$ cat config.mk
export PLATFORM = ihp-sg13g2
export DESIGN_NAME = hist_accum_pipe
export DESIGN_NICKNAME = d
export VERILOG_FILES = /design/src/rtl/hist_pkg.sv /design/src/rtl/hist_fwd_acc.sv /design/src/rtl/hist_accum_pipe.sv
export SDC_FILE = /design/constraint.sdc
export NUM_CORES = 1
export LEC_CHECK = 0
export BUFFER_PORTS_ARGS = -buffer_cell sg13g2_buf_2
export CAP_MARGIN = 20
export CELL_PAD_IN_SITES_DETAIL_PLACEMENT = 1
export CELL_PAD_IN_SITES_GLOBAL_PLACEMENT = 1
export CORE_MARGIN = 20
export CORE_UTILIZATION = 44
export CTS_CLUSTER_DIAMETER = 30
export DETAILED_ROUTE_END_ITERATION = 16
export PLACE_DENSITY_LB_ADDON = 0.25
export SYNTH_ARGS = -nofsm -noshare
export SYNTH_HDL_FRONTEND = slang
export SYNTH_SLANG_ARGS = --single-unit
$ cat constraint.sdc
create_clock -name clock -period 2.08 [get_ports clock]
set_input_delay 0.104 -clock clock [delete_from_list [all_inputs] [get_ports clock]]
set_output_delay 0.104 -clock clock [all_outputs]
set_load 0.02 [all_outputs]
$ cat src/rtl/hist_pkg.sv
// Shared constants for the histogram accumulation front end: FSM state codes,
// drain depth and bin-count derivation.
package hist_pkg;

    localparam logic [2:0] ST_IDLE  = 3'd0;
    localparam logic [2:0] ST_CLEAR = 3'd1;
    localparam logic [2:0] ST_RUN   = 3'd2;
    localparam logic [2:0] ST_DRAIN = 3'd3;
    localparam logic [2:0] ST_DONE  = 3'd4;

    // Matches the S -> R -> A -> write pipeline depth behind the last selected pixel.
    localparam int DRAIN_CYCLES = 3;

    function automatic int nbins(input int pixel_w);
        return 1 << pixel_w;
    endfunction

endpackage

$ cat src/rtl/hist_fwd_acc.sv
// A stage of the histogram pipeline: two-entry write forwarding and increment.
// Build option HIST_SAT_EN: saturate counts at all-ones instead of wrapping.
module hist_fwd_acc
    import hist_pkg::*;
#(
    parameter int ADDR_W = 9,
    parameter int BIN_W  = 32
) (
    input  logic [ADDR_W-1:0] addr,
    input  logic [BIN_W-1:0]  rdata,
    input  logic              wr0_we,
    input  logic [ADDR_W-1:0] wr0_addr,
    input  logic [BIN_W-1:0]  wr0_data,
    input  logic              wr1_we,
    input  logic [ADDR_W-1:0] wr1_addr,
    input  logic [BIN_W-1:0]  wr1_data,
    output logic [BIN_W-1:0]  cnt
);

    logic [BIN_W-1:0] src;

    // NOTE: defaults assigned first so every path drives src and cnt; no latch is inferred.
    always_comb begin
        src = rdata;
        // The write in flight this cycle is newer than the one from last cycle.
        if (wr0_we && (wr0_addr == addr)) begin
            src = wr0_data;
        end else if (wr1_we && (wr1_addr == addr)) begin
            src = wr1_data;
        end
`ifdef HIST_SAT_EN
        cnt = (&src) ? src : src + BIN_W'(1);
`else
        cnt = src + BIN_W'(1);
`endif
    end

endmodule

$ cat src/rtl/hist_accum_pipe.sv
// Histogram accumulation front end: clears a bin bank, streams packed pixels
// through S/R/A stages into bin memory, then signals done. Option: HIST_SAT_EN.
module hist_accum_pipe
    import hist_pkg::*;
#(
    parameter int PIXEL_W         = 8,
    parameter int PIXELS_PER_WORD = 16,
    parameter int IMG_ADDR_W      = 15,
    parameter int BIN_W           = 32
) (
    input  logic                               clock,
    input  logic                               rst,
    input  logic                               start,
    input  logic [IMG_ADDR_W:0]                num_words,
    input  logic                               bank_sel,
    output logic [IMG_ADDR_W-1:0]              img_addr,
    input  logic [PIXEL_W*PIXELS_PER_WORD-1:0] img_rdata,
    output logic [PIXEL_W:0]                   bin_raddr,
    input  logic [BIN_W-1:0]                   bin_rdata,
    output logic [PIXEL_W:0]                   bin_waddr,
    output logic [BIN_W-1:0]                   bin_wdata,
    output logic                               bin_we,
    output logic                               busy,
    output logic                               done
);

    localparam int PPW    = PIXELS_PER_WORD;
    localparam int LANE_W = (PPW > 1) ? $clog2(PPW) : 1;
    localparam logic [LANE_W-1:0]  LAST_LANE = LANE_W'(PPW - 1);
    localparam logic [PIXEL_W-1:0] LAST_BIN  = PIXEL_W'(nbins(PIXEL_W) - 1);

    logic [2:0]              state;
    logic                    bank;
    logic [IMG_ADDR_W:0]     nwords;
    logic [IMG_ADDR_W:0]     word;
    logic [LANE_W-1:0]       lane;
    logic [1:0]              drain_cnt;
    logic [PIXEL_W-1:0]      p1, p2;
    logic                    v1, v2;
    logic                    wr1_we;
    logic [PIXEL_W:0]        wr1_addr;
    logic [BIN_W-1:0]        wr1_data;
    logic [BIN_W-1:0]        cnt;

    logic [PIXEL_W-1:0]      pixel;
    logic                    last_lane, last_word, abort;
    logic [LANE_W-1:0]       lane_n;
    logic [IMG_ADDR_W:0]     word_n;
    logic [IMG_ADDR_W-1:0]   img_addr_n;

    always_comb begin
        pixel      = img_rdata[int'(lane)*PIXEL_W +: PIXEL_W];
        last_lane  = (lane == LAST_LANE);
        last_word  = (word == nwords - 1'b1);
        lane_n     = last_lane ? '0 : lane + 1'b1;
        word_n     = last_lane ? word + 1'b1 : word;
        // Prefetch the next word while its predecessor's last lane is selected.
        img_addr_n = (lane_n == LAST_LANE) ? IMG_ADDR_W'(word_n + 1'b1) : IMG_ADDR_W'(word_n);
        abort      = busy && !start;
    end

    assign busy = (state == ST_CLEAR) || (state == ST_RUN) || (state == ST_DRAIN);
    assign done = (state == ST_DONE);

    hist_fwd_acc #(
        .ADDR_W (PIXEL_W + 1),
        .BIN_W  (BIN_W)
    ) u_fwd_acc (
        .addr     ({bank, p2}),
        .rdata    (bin_rdata),
        .wr0_we   (bin_we),
        .wr0_addr (bin_waddr),
        .wr0_data (bin_wdata),
        .wr1_we   (wr1_we),
        .wr1_addr (wr1_addr),
        .wr1_data (wr1_data),
        .cnt      (cnt)
    );

    // NOTE: the bin memory itself is never reset; the CLEAR pass zeroes the selected bank.
    always_ff @(posedge clock) begin
        if (rst) begin
            state     <= ST_IDLE;
            bank      <= 1'b0;
            nwords    <= '0;
            word      <= '0;
            lane      <= '0;
            drain_cnt <= '0;
            p1        <= '0;
            p2        <= '0;
            v1        <= 1'b0;
            v2        <= 1'b0;
            img_addr  <= '0;
            bin_raddr <= '0;
            bin_waddr <= '0;
            bin_wdata <= '0;
            bin_we    <= 1'b0;
            wr1_we    <= 1'b0;
            wr1_addr  <= '0;
            wr1_data  <= '0;
        end else begin
            v1        <= 1'b0;
            v2        <= v1;
            p2        <= p1;
            bin_we    <= v2;
            bin_waddr <= {bank, p2};
            bin_wdata <= cnt;
            wr1_we    <= bin_we;
            wr1_addr  <= bin_waddr;
            wr1_data  <= bin_wdata;

            if (abort) begin
                state  <= ST_IDLE;
                v1     <= 1'b0;
                v2     <= 1'b0;
                bin_we <= 1'b0;
                wr1_we <= 1'b0;
            end else begin
                case (state)
                    ST_IDLE: if (start) begin
                        state     <= ST_CLEAR;
                        bank      <= bank_sel;
                        nwords    <= num_words;
                        img_addr  <= '0;
                        bin_we    <= 1'b1;
                        bin_waddr <= {bank_sel, {PIXEL_W{1'b0}}};
                        bin_wdata <= '0;
                    end
                    ST_CLEAR: if (bin_waddr[PIXEL_W-1:0] == LAST_BIN) begin
                        state    <= (nwords == '0) ? ST_DONE : ST_RUN;
                        word     <= '0;
                        lane     <= '0;
                        img_addr <= (PPW == 1) ? IMG_ADDR_W'(1) : '0;
                    end else begin
                        bin_we    <= 1'b1;
                        bin_waddr <= bin_waddr + 1'b1;
                        bin_wdata <= '0;
                    end
                    ST_RUN: begin
                        // bin_raddr is registered with p1 so the read data meets p2 in A.
                        v1        <= 1'b1;
                        p1        <= pixel;
                        bin_raddr <= {bank, pixel};
                        lane      <= lane_n;
                        word      <= word_n;
                        img_addr  <= img_addr_n;
                        if (last_lane && last_word) begin
                            state     <= ST_DRAIN;
                            drain_cnt <= '0;
                        end
                    end
                    ST_DRAIN: begin
                        if (drain_cnt == 2'(DRAIN_CYCLES - 1)) begin
                            state <= ST_DONE;
                        end else begin
                            drain_cnt <= drain_cnt + 1'b1;
                        end
                    end
                    ST_DONE: if (!start) state <= ST_IDLE;
                    default: state <= ST_IDLE;
                endcase
            end
        end
    end

endmodule

==> reports/metrics.csv, run 1 <==
stage;metric;value;unit
run_status;status;finished with violations;
run_status;failing checks;fanout limit;
routing;DRC;0;
routing;Routed WL per cell;31.34;um
layout;Design Area, Final;23880;um2
routing;via/cell ratio;5.902;
routing;WL Metal2;27.15;mm
cts;Num CTS Buffers;49;
synthesis;simple-gate share of the synthesized area;23.05;%
synthesis;Syn. warnings;1;
power_and_ir_drop;power per cell area;407.6;nW/um2
sta;Setup Skew;0.01271;ns
routing;DR vias;9407;
cts;Clock Tree Buf Depth;3;
synthesis;Area contributors post-synth;dfrbpq_1 (43%), mux4_1 (8.4%), mux2_1 (5.5%);
synthesis;XOR/XNOR Fraction of Synth Area;5.426;%
synthesis;Cell Area, Synth;18190;um2
synthesis;ys flop type;dfrbpq_1;
critical_path;WS Path Type;register to register;
sta;endpoints failing setup;0;
critical_path;Worst setup EP type;register;
cts;H-tree Lvls;5;
global_routing;gr ovfl total;0;
placement;# port buffers;247;
flow_run;max-cap violation count;0;
cts;Worst-path clk slew;0.03;ns
layout;area grow syn2layout;31.25;%
critical_path;r2r setup slk;0.04;ns
sta;worst setup margin;0.04097;ns
sta;Final Max Tran Viols;0;
die;row count;53;
die;Initial Util;44.72;%
layout;Final #Nets;1776;
synthesis;register area share after synthesis;43.09;%
synthesis;main combinational cell family by area after synthesis;simple AND/OR/NAND/NOR gates;
placement;pre-CTS WS;-0.1032;ns
critical_path;worst endpoint required time;2.33;ns
die;# IOs;248;
die;die area;59210;um2
sta;maximum clock rate;490.4;MHz
die;core area;40680;um2
routing;Detailed Route Iter0 Violations;566;
cts;Root Driver;buf_8;
sta;hold slack;0.05699;ns
synthesis;cell taking the most area after synthesis;dfrbpq_1;
sta;Final Hold Fails;0;
routing;total wire length;49.96;mm
routing;routed wire length on Metal3;21.55;mm
cts;Worst-Skew Late Latency;0.37;ns
placement;Detail Placement HPWL;39.37;mm
global_routing;largest net degree at the start of global routing;17;
placement;Area after DPL;21750;um2
synthesis;Compound-Gate Fraction of Synth Area;8.993;%
global_routing;global-route wire length before repair;73.58;mm
cts;CTS Sinks;160;
routing;Metal4 routed WL;1.236;mm
critical_path;arrival time worst endpoint;2.29;ns
power_and_ir_drop;Peak VDD IR;6.263;mV
routing;Routed Antenna Nets;0;
sta;part of the cycle the worst path needs;98.03;%
die;Die X;243.3;um
sta;Worst Tran Pin Value;0.4805;ns
sta;pins over their fanout limit;1;
routing;Pre-antenna DRT Iters;5;
min_path;worst hold path type;input port to register;
sta;fin crit period;2.039;ns
layout;Ant. Diodes;0;
global_routing;GRT Total Usage;10.99;%
sta;RSZ-0062 raised after global routing;true;
critical_path;Critical Path Start Type;register;
global_routing;antenna violations before repair;0;
synthesis;Yosys cell types;34;
global_routing;vias in the first global route;9827;
sta;max_slew headroom;80.84;%
power_and_ir_drop;static leakage;1.038;uW
synthesis;mux share of post-synthesis cell area;13.86;%
die;n_taps;0;
layout;fraction of final layout cells with drive strength greater than 1;22.58;%
critical_path;Max FO, Critical Path;8;
synthesis;#FFs+latches synth;160;
placement;gpl congestion;0.7162;
synthesis;Avg Cell Area, Syn;16.99;um2
cts;CTS tree;done;
synthesis;top cell type's share of synthesized area;43.09;%
synthesis;Mapped Cells;1071;
die;Die Y;243.3;um
==> registers in the layout, summed over array words and instances, names as in the netlist <==
register and cells:
bank 1, bin_raddr 9, bin_waddr 9, bin_wdata 32, bin_we 1, drain_cnt 2, img_addr 15, lane 4
nwords 16, p2 8, state 3, v1 1, v2 1, word 16, wr1_addr 9, wr1_data 32
wr1_we 1
==> worst max-delay path, stage by stage (launching register included) <==
cell      delay [ns]
dfrbpq_2        0.20
xnor2_1         0.18
nand4_1         0.14
buf_2           0.13
nor2_2          0.07
buf_8           0.09
buf_1           0.08
a22oi_1         0.08
a221oi_1        0.20
nand4_1         0.16
buf_4           0.12
buf_2           0.14
nor3_2          0.14
mux2_1          0.19
==> cells in the mapped netlist, types with 12 or more instances <==
| cell type | instances |
|---|---|
| nand2_1 | 97 |
| dfrbpq_1 | 160 |
| inv_1 | 26 |
| a21oi_1 | 75 |
| o21ai_1 | 48 |
| nand4_1 | 26 |
| and4_1 | 13 |
| buf_2 | 15 |
| a221oi_1 | 19 |
| nor4_1 | 12 |
| mux4_1 | 40 |
| xnor2_1 | 41 |
| a22oi_1 | 19 |
| nor3_1 | 23 |
| nand3_1 | 25 |
| and2_1 | 39 |
| nor2_1 | 110 |
| mux2_1 | 55 |
| xor2_1 | 27 |
| nor2b_1 | 55 |
| buf_1 | 75 |
==> report_power, final <==
part / internal [uW] / total (uW) / switching, uW
logic: 862 / 1820 / 955
clock network: 2280 / 3350 / 1060
registers: 4450 / 4570 / 122
==> final timing paths <==
kind | start | to | depth (start not counted)
min reg2reg | v1 | v2 | 1
min | rst | word[4] | 3
max | p2[1] | bin_wdata[22] | 13
max reg2reg | p2[1] | bin_wdata[22] | 13
==> cells by family after synthesis <==
logic type,Yosys count
AOI/OAI and AO/OA,164
xor gates and xnor gates,68
buffers and inverters,125
DFF,160
muxes,95
other,1
and+or+nand+nor,458
==> final cells by class <==
class                           instances  area (um2)
Timing Repair Buffer                  414        3843
Fill cell                            2712       16800
Sequential cell                       160        7847
Clock buffer                           49        1504
Multi-Input combinational cell        785        9379
Tie cell                              160        1161
Inverter                               26       141.5
==> routing by layer <==
metal	global-route usage (%)	part of all wire, %
Metal5	0	0.050
Metal4	0.04468	2.5
Metal3	17.00	43
Metal2	28.09	54
==> repair_timing <==
action / in CTS / in global routing
endpoints found under the hold margin: 19 / 0
hold buffers: 18 / 0
resized for setup: 1 / 27
setup buffers: 8 / 19
setup endpoints to repair: 12 / 26
pin swaps: 5 / 30
==> through the flow <==
step | instances | total power, uW | setup TNS, ns | util [%]
2_1_floorplan | 1230 | 5728 | 0 | -
3_3_place_gp | 1500 | 6240 | 0 | 53.47
3_5_place_dp | 1500 | 6290 | -0.4558 | 53.47
4_1_cts | 1575 | 9691 | 0 | 58.06
5_1_grt | 1594 | 10090 | -0.5281 | 58.70
6_report | 1594 | 9732 | 0 | 58.70
==> cell usage in the layout, fill, tap and decap left out, drive strengths merged <==
cell type,netlist,layout
and3,10,10
mux2,55,55
a21o,3,3
xnor2,41,41
buf,99,445
tiehi,1,160
dlygate4sd3,0,18
nor2b,55,55
nand4,26,26
xor2,27,27
nor4,22,22
nor2,111,111
a221oi,19,19
nand3b,8,8
inv,26,26
or4,2,2
a22oi,19,19
nor3,29,29
dfrbpq,160,160
nand3,25,25
a21oi,75,75
o21ai,48,48
and2,39,39
nand2,97,97
and4,13,13
mux4,40,40
nand2b,7,7
or2,7,7
or3,7,7
Power figures use the tool's default switching activity.
==> run 2: changes to the inputs <==
--- a/config.mk
+++ b/config.mk
@@ -5,12 +5,13 @@
 export SDC_FILE = /design/constraint.sdc
 export NUM_CORES = 1
 export LEC_CHECK = 0
+export ABC_AREA = 1
 export BUFFER_PORTS_ARGS = -buffer_cell sg13g2_buf_2
 export CAP_MARGIN = 20
 export CELL_PAD_IN_SITES_DETAIL_PLACEMENT = 1
 export CELL_PAD_IN_SITES_GLOBAL_PLACEMENT = 1
 export CORE_MARGIN = 20
-export CORE_UTILIZATION = 44
+export CORE_UTILIZATION = 42
 export CTS_CLUSTER_DIAMETER = 30
 export DETAILED_ROUTE_END_ITERATION = 16
 export PLACE_DENSITY_LB_ADDON = 0.25
==> reports/metrics.csv, run 2 <==
stage;metric;value;unit;change
cts;Clock Tree Buf Depth;3;;unchanged
global_routing;gr ovfl total;0;;unchanged
synthesis;simple-gate share of the synthesized area;26.34;%;was 23.05%
cts;CTS tree;done;;unchanged
power_and_ir_drop;static leakage;0.7936;uW;was 1.038 uW
sta;pins over their fanout limit;1;;unchanged
layout;Design Area, Final;25560;um2;was 23,880 um2
synthesis;register area share after synthesis;45.77;%;was 43.09%
layout;area grow syn2layout;49.25;%;was 31.25%
cts;Root Driver;buf_8;;unchanged
synthesis;Yosys cell types;30;;was 34
sta;fin crit period;3.029;ns;was 2.039 ns
die;Die Y;241.9;um;was 243.3 um
synthesis;count leader, synth;inv_1;;was dfrbpq_1
synthesis;Avg Cell Area, Syn;13.65;um2;was 16.99 um2
cts;H-tree Lvls;5;;unchanged
die;core area;39630;um2;was 40,680 um2
die;n_taps;0;;unchanged
min_path;Hold EP;bin_raddr[6];;was word[4]
cts;CTS Sinks;160;;unchanged
placement;# port buffers;247;;unchanged
sta;maximum clock rate;330.1;MHz;was 490.4 MHz
sta;endpoints failing setup;36;;was 0
synthesis;mux share of post-synthesis cell area;2.754;%;was 13.86%
cts;Worst-path clk slew;0.03;ns;about the same
critical_path;Critical Path Start Type;register;;unchanged
critical_path;r2r worst-path depth;24;;was 13
sta;Final Hold Fails;0;;unchanged
placement;gpl congestion;0.6047;;was 0.7162
synthesis;Compound-Gate Fraction of Synth Area;13.34;%;was 8.993%
synthesis;Syn. warnings;1;;unchanged
flow_run;max-cap violation count;0;;unchanged
critical_path;r2r setup slk;-0.95;ns;was 0.04 ns
global_routing;vias in the first global route;11960;;was 9,827
synthesis;cell taking the most area after synthesis;dfrbpq_1;;unchanged
synthesis;XOR/XNOR Fraction of Synth Area;3.305;%;was 5.426%
critical_path;Worst setup EP type;register;;unchanged
routing;Pre-antenna DRT Iters;5;;unchanged
layout;most frequent cells in the layout;buf_1 (311), buf_2 (287), tiehi (160), dfrbpq_1 (137), inv_1 (136);;was buf_2 (260), tiehi (160), dfrbpq_1 (155), buf_1 (118), nor2_1 (109)
global_routing;antenna violations before repair;0;;unchanged
die;row count;52;;was 53
synthesis;top cell type's share of synthesized area;45.77;%;was 43.09%
routing;Routed Antenna Nets;0;;unchanged
synthesis;ys flop type;dfrbpq_1;;unchanged
global_routing;largest net degree at the start of global routing;17;;unchanged
placement;Area after DPL;22290;um2;was 21,750 um2
power_and_ir_drop;power per cell area;475.8;nW/um2;was 407.6 nW/um2
critical_path;FF-to-FF End;bin_wdata[31];;was bin_wdata[22]
sta;Final Max Tran Viols;0;;unchanged
sta;part of the cycle the worst path needs;145.6;%;was 98.03%
critical_path;Max FO, Critical Path;6;;was 8
min_path;Worst Hold Launch;img_rdata[30];;was rst
sta;Setup Skew;0.01317;ns;was 0.01271 ns
layout;Layout Utilization;64.51;%;was 58.70%
synthesis;Mapped Cells;1255;;was 1,071
sta;max_slew headroom;88.00;%;was 80.84%
routing;Routed WL per cell;29.45;um;was 31.34 um
die;Initial Util;43.22;%;was 44.72%
die;die area;58540;um2;was 59,210 um2
synthesis;synth cell count leaders;inv_1 (180), nor2_1 (173), dfrbpq_1 (160), nand2_1 (139), a21oi_1 (99);;was dfrbpq_1 (160), nor2_1 (110), nand2_1 (97), a21oi_1 (75), buf_1 (75)
routing;total wire length;60.17;mm;was 49.96 mm
min_path;worst hold stages;5;;was 3
layout;Final #Nets;2219;;was 1,776
die;Die X;241.9;um;was 243.3 um
cts;Worst-Skew Late Latency;0.38;ns;was 0.37 ns
cts;Num CTS Buffers;49;;unchanged
sta;RSZ-0062 raised after global routing;true;;unchanged
sta;Worst Tran Pin Value;0.3010;ns;was 0.4805 ns
layout;fraction of final layout cells with drive strength greater than 1;26.82;%;was 22.58%
critical_path;WS Path Type;register to register;;unchanged
routing;DRC;0;;unchanged
layout;commonest non-fill, non-tap cell in the layout;buf_1;;was buf_2
critical_path;arrival time worst endpoint;3.29;ns;was 2.29 ns
routing;WL Metal2;33.80;mm;was 27.15 mm
routing;Metal4 routed WL;3.534;mm;was 1.236 mm
synthesis;Cell Area, Synth;17130;um2;was 18,190 um2
synthesis;#FFs+latches synth;160;;unchanged
sta;worst setup margin;-0.9490;ns;was 0.04097 ns
placement;Detail Placement HPWL;39.75;mm;was 39.37 mm
placement;pre-CTS WS;-0.6854;ns;was -0.1032 ns
routing;DR vias;11690;;was 9,407
critical_path;worst reg2reg startpoint;p2[4];;was p2[1]
sta;hold slack;0.05995;ns;was 0.05699 ns
layout;Ant. Diodes;0;;unchanged
routing;routed wire length on Metal3;22.82;mm;was 21.55 mm
routing;Detailed Route Iter0 Violations;788;;was 566
power_and_ir_drop;Peak VDD IR;14.79;mV;was 6.263 mV
run_status;failing checks;fanout limit, setup timing;;was fanout limit
critical_path;worst endpoint required time;2.34;ns;was 2.33 ns
run_status;status;finished with violations;;unchanged
layout;biggest regs;bin_wdata (32), wr1_data (32);;unchanged
min_path;worst hold path type;input port to register;;unchanged
routing;via/cell ratio;5.723;;was 5.902
synthesis;main combinational cell family by area after synthesis;simple AND/OR/NAND/NOR gates;;unchanged
die;# IOs;248;;unchanged
global_routing;global-route wire length before repair;90.06;mm;was 73.58 mm
global_routing;GRT Total Usage;13.49;%;was 10.99%
synthesis;Area contributors post-synth;dfrbpq_1 (46%), nor2_1 (7.3%), nand2_1 (5.9%);;was dfrbpq_1 (43%), mux4_1 (8.4%), mux2_1 (5.5%)
power_and_ir_drop;Tot Pwr;12160;uW;was 9732 uW
## run 2: cell count changes in the layout (fill, tap and decap cells not counted), sizes merged, moves of 24 or more
| cell | previous run | this run |
|---|---|---|
| mux2 | 55 | 26 |
| and2 | 39 | 2 |
| nand3 | 25 | 69 |
| nor3 | 29 | 61 |
| inv | 26 | 185 |
| buf | 445 | 671 |
| nand2b | 7 | 53 |
| nand2 | 97 | 141 |
| nor2 | 111 | 174 |
| o21ai | 48 | 93 |
| nor2b | 55 | 26 |
| a21oi | 75 | 99 |
| xor2 | 27 | 2 |
| mux4 | 40 | 0 |
## run 2: area by class of cell
class	instances	area [um2]
fillers	2874	14060
flip-flops and latches	160	7880
tie cells	160	1161
clock buffers	55	1548
inverters	185	1118
multi-input cells	850	8305
repair buffers	633	5552
## run 2: logic make-up (layout without fill, tap and decap cells)
family / Yosys count / count (layout)
buffers and inverters: 244 / 873
other: 1 / 160
xor gates and xnor gates: 39 / 39
DFF: 160 / 160
and+or+nand+nor: 548 / 548
AOI/OAI and AO/OA: 237 / 237
muxes: 26 / 26
## run 2: worst max-delay path by stage
| stage | startpoint | endpoint | slack [ns] | cells after the start |
|---|---|---|---|---|
| 6_report | p2[4] | bin_wdata[31] | -0.95 | 24 |
| 5_1_grt | p2[3] | bin_wdata[30] | -1.20 | 23 |
| 4_1_cts | p2[4] | bin_wdata[31] | -0.69 | 22 |
| 3_5_place_dp | p2[0] | bin_wdata[31] | -0.69 | 23 |
| 2_1_floorplan | p2[0] | bin_wdata[31] | -0.67 | 22 |
| 3_3_place_gp | p2[0] | bin_wdata[30] | -0.60 | 21 |
## run 2: layer usage
| metal | part of all wire, % | global-route usage, % |
|---|---|---|
| Metal5 | 0.027 | 0 |
| Metal4 | 5.9 | 0.8739 |
| Metal3 | 38 | 17.70 |
| Metal2 | 56 | 37.73 |
## run 2: what timing repair did
action / CTS / global route
cloned: 0 / 0
endpoints found under the setup margin: 57 / 74
hold buffers: 17 / 0
hold endpoints to repair: 17 / 0
pin swaps: 39 / 63
gates resized for setup: 70 / 95
setup buffers: 155 / 83
## run 2: where the power goes
| part | switching (uW) | internal [uW] | total (uW) |
|---|---|---|---|
| clock network | 1110 | 2310 | 3420 |
| registers | 204 | 4780 | 4990 |
| logic | 2230 | 1520 | 3750 |
| total | 3540 | 8620 | 12200 |
## run 2: critical path: stages (launching register included)
cell and delay [ns]:
dfrbpq_1 0.18, buf_2 0.08, xnor2_1 0.10, inv_1 0.07
nor3_2 0.06, buf_1 0.07, buf_2 0.09, buf_1 0.08
nand3b_1 0.06, nand3_1 0.09, nand2b_1 0.07, nand3_1 0.15
nor3_2 0.14, nand4_1 0.19, nor3_2 0.14, nand4_1 0.19
nor3_2 0.13, nand4_1 0.17, nor3_2 0.13, nand4_1 0.20
nor3_2 0.18, nand2_2 0.09, nor2b_2 0.09, nand3_1 0.08
nor2b_1 0.09
## run 2: through the flow
stage / std cells / TNS, ns
finish: 2043 / -17.52
CTS: 2070 / -13.94
detailed placement: 1861 / -10.68
global route: 2043 / -25.59
floorplan: 1414 / -5.814
global placement: 1861 / -7.381
==> run 3: changes to the inputs <==
--- a/config.mk
+++ b/config.mk
@@ -10,11 +10,12 @@
 export CAP_MARGIN = 20
 export CELL_PAD_IN_SITES_DETAIL_PLACEMENT = 1
 export CELL_PAD_IN_SITES_GLOBAL_PLACEMENT = 1
-export CORE_MARGIN = 20
-export CORE_UTILIZATION = 42
+export CORE_MARGIN = 30
+export CORE_UTILIZATION = 45
 export CTS_CLUSTER_DIAMETER = 30
 export DETAILED_ROUTE_END_ITERATION = 16
 export PLACE_DENSITY_LB_ADDON = 0.25
+export SKIP_CTS_REPAIR_TIMING = 1
 export SYNTH_ARGS = -nofsm -noshare
 export SYNTH_HDL_FRONTEND = slang
 export SYNTH_SLANG_ARGS = --single-unit
==> constraint.sdc (replaced) <==
create_clock -name clock -period 3.6 [get_ports clock]
set_input_delay 0.18 -clock clock [delete_from_list [all_inputs] [get_ports clock]]
set_output_delay 0.18 -clock clock [all_outputs]
set_load 0.02 [all_outputs]
==> reports/metrics.csv, run 3 (synthesis gave the netlist of run 2 again) <==
stage;metric;value;unit;change
run_status;status;finished with violations;;unchanged
run_status;failing checks;fanout limit;;was fanout limit, setup timing
sta;Setup Skew;0.02156;ns;was 0.01317 ns
sta;post-route setup TNS;0;ns;was -17.52 ns
critical_path;Critical Path Start Type;register;;unchanged
cts;Num CTS Buffers;49;;unchanged
sta;Final Max Tran Viols;0;;unchanged
placement;gpl congestion;0.5810;;was 0.6047
routing;total wire length;49.18;mm;was 60.17 mm
routing;Routed WL per cell;27.93;um;was 29.45 um
placement;Detail Placement HPWL;39.24;mm;was 39.75 mm
sta;max_slew headroom;83.29;%;was 88.00%
global_routing;global-route wire length before repair;72.78;mm;was 90.06 mm
placement;# port buffers;247;;unchanged
min_path;worst hold path type;input port to register;;unchanged
global_routing;antenna violations before repair;0;;unchanged
power_and_ir_drop;Tot Pwr;6440;uW;was 12,160 uW
layout;fraction of final layout cells with drive strength greater than 1;18.06;%;was 26.82%
global_routing;largest net degree at the start of global routing;17;;unchanged
cts;CTS tree;done;;unchanged
global_routing;vias in the first global route;10030;;was 11,960
routing;via/cell ratio;5.486;;was 5.723
sta;Final Hold Fails;0;;unchanged
layout;biggest regs;bin_wdata (32), wr1_data (32);;unchanged
sta;maximum clock rate;294.9;MHz;was 330.1 MHz
layout;Ant. Diodes;0;;unchanged
cts;Root Driver;buf_8;;unchanged
layout;most frequent cells in the layout;buf_2 (250), inv_1 (180), nor2_1 (173), dfrbpq_1 (160), tiehi (160);;was buf_1 (311), buf_2 (287), tiehi (160), dfrbpq_1 (137), inv_1 (136)
critical_path;arrival time worst endpoint;3.64;ns;was 3.29 ns
die;Initial Util;45.70;%;was 43.22%
global_routing;GRT Total Usage;9.671;%;was 13.49%
routing;DR vias;9661;;was 11,690
routing;Pre-antenna DRT Iters;5;;unchanged
global_routing;gr ovfl total;0;;unchanged
critical_path;delay of the slowest critical-path stage;0.23;ns;was 0.20 ns
layout;Final #Nets;1943;;was 2,219
routing;DRC;0;;unchanged
die;n_taps;0;;unchanged
critical_path;Critical-path top delay cell;nand4_1;;unchanged
cts;Clock Tree Buf Depth;3;;unchanged
sta;Worst Tran Pin Value;0.4190;ns;was 0.3010 ns
critical_path;WS Path Type;register to register;;unchanged
sta;endpoints failing setup;0;;was 36
sta;pins over their fanout limit;1;;unchanged
layout;Fill cells;2728;;was 2,874
cts;CTS Sinks;160;;unchanged
die;row count;51;;was 52
sta;fin crit period;3.391;ns;was 3.029 ns
routing;Detailed Route Iter0 Violations;499;;was 788
sta;part of the cycle the worst path needs;94.21;%;was 145.6%
die;Die X;255.1;um;was 241.9 um
cts;Worst-Skew Late Latency;0.38;ns;about the same
flow_run;max-cap violation count;0;;unchanged
power_and_ir_drop;static leakage;0.8596;uW;was 0.7936 uW
critical_path;r2r setup slk;0.21;ns;was -0.95 ns
die;die area;65070;um2;was 58,540 um2
layout;area grow syn2layout;31.67;%;was 49.25%
die;core area;37480;um2;was 39,630 um2
layout;commonest non-fill, non-tap cell in the layout;buf_2;;was buf_1
cts;Worst-path clk slew;0.03;ns;about the same
critical_path;worst endpoint required time;3.85;ns;was 2.34 ns
die;# IOs;248;;unchanged
critical_path;Max FO, Critical Path;8;;was 6
power_and_ir_drop;power per cell area;285.5;nW/um2;was 475.8 nW/um2
cts;H-tree Lvls;5;;unchanged
critical_path;crit-path cells;inv_1, nor2_1, a21oi_1, nand2_1, nor2_1, nand3_1, buf_4, nor2_1, nand2b_1, nand3_1, nor3_2, nand4_1, buf_2, nor3_2, nand4_1, nor3_2, nand4_1, nor3_2, nand4_1, buf_4, nor3_2, nand4_1, buf_1, nor2b_1;;was buf_2, xnor2_1, inv_1, nor3_2, buf_1, buf_2, buf_1, nand3b_1, nand3_1, nand2b_1, nand3_1, nor3_2, nand4_1, nor3_2, nand4_1, nor3_2, nand4_1, nor3_2, nand4_1, nor3_2, nand2_2, nor2b_2, nand3_1, nor2b_1
power_and_ir_drop;Peak VDD IR;5.034;mV;was 14.79 mV
die;Die Y;255.1;um;was 241.9 um
critical_path;Worst setup EP type;register;;unchanged
routing;Routed Antenna Nets;0;;unchanged
run 3: cell count changes in the layout (fill, tap and decap cells not counted), moves of 10 or more:
cell / before / now
nor3_1: 34 / 55
buf_2: 287 / 250
buf_8: 45 / 33
inv_2: 43 / 5
nor2_1: 125 / 173
dfrbpq_2: 23 / 0
nand2_2: 26 / 2
nor3_2: 27 / 6
nor2_2: 49 / 1
buf_4: 12 / 2
nand2_1: 115 / 139
buf_1: 311 / 90
dfrbpq_1: 137 / 160
inv_1: 136 / 180
run 3: worst max-delay path: cells and delay by family, from the launching register on:
family / cells / cell delay, ns
AO/OA/AOI/OAI: 1 / 0.07
buffers and inverters: 5 / 0.60
flip-flops: 1 / 0.21
AND/OR/NAND/NOR: 18 / 2.40
run 3: path summary, 6_finish.rpt:
| check | from | endpoint | cells past startpoint |
|---|---|---|---|
| setup reg to reg | bank | bin_wdata[30] | 24 |
| hold reg to reg | v1 | v2 | 1 |
| setup / recovery | bank | bin_wdata[30] | 24 |
| hold / removal | rst | bank | 2 |
run 3: power breakdown:
part           switching, uW  internal [uW]  total, uW
Clock                    607           1320       1920
Combinational           1050            599       1650
Sequential               103           2760       2860
Total                   1760           4670       6440
run 3: cell type report:
cell class,instances,area [um2],area share (%)
multi-input combinational,850,7838,34.75
sequential,160,7838,34.75
tie,160,1161,5.149
clock buffer,49,1504,6.669
timing repair buffer,357,3195,14.17
inverter,185,1016,4.505
run 3: routing by layer:
metal / global-route usage (%) / wire [um] / vias to the layer above
Metal5: 0 / 0 / -
Metal3: 14.53 / 20290 / 184
Metal4: 0 / 1240 / 0
Metal2: 25.29 / 27650 / 4417
Metal1: - / - / 5060
run 3: stage by stage:
| stage | std cells | utilization, % | hold slack (ns) | worst slack, ns | cell area, um2 |
|---|---|---|---|---|---|
| 2_1_floorplan | 1414 | - | 0.2464 | 0.7567 | 18280 |
| 3_3_place_gp | 1678 | 55.08 | 0.2479 | 0.2948 | 20640 |
| 3_5_place_dp | 1678 | 55.08 | 0.2522 | 0.04254 | 20640 |
| 4_1_cts | 1727 | 59.09 | -0.04426 | -0.09985 | 22150 |
| 5_1_grt | 1761 | 60.18 | 0.03097 | -0.1130 | 22550 |
| 6_report | 1761 | 60.18 | 0.02921 | 0.2086 | 22550 |
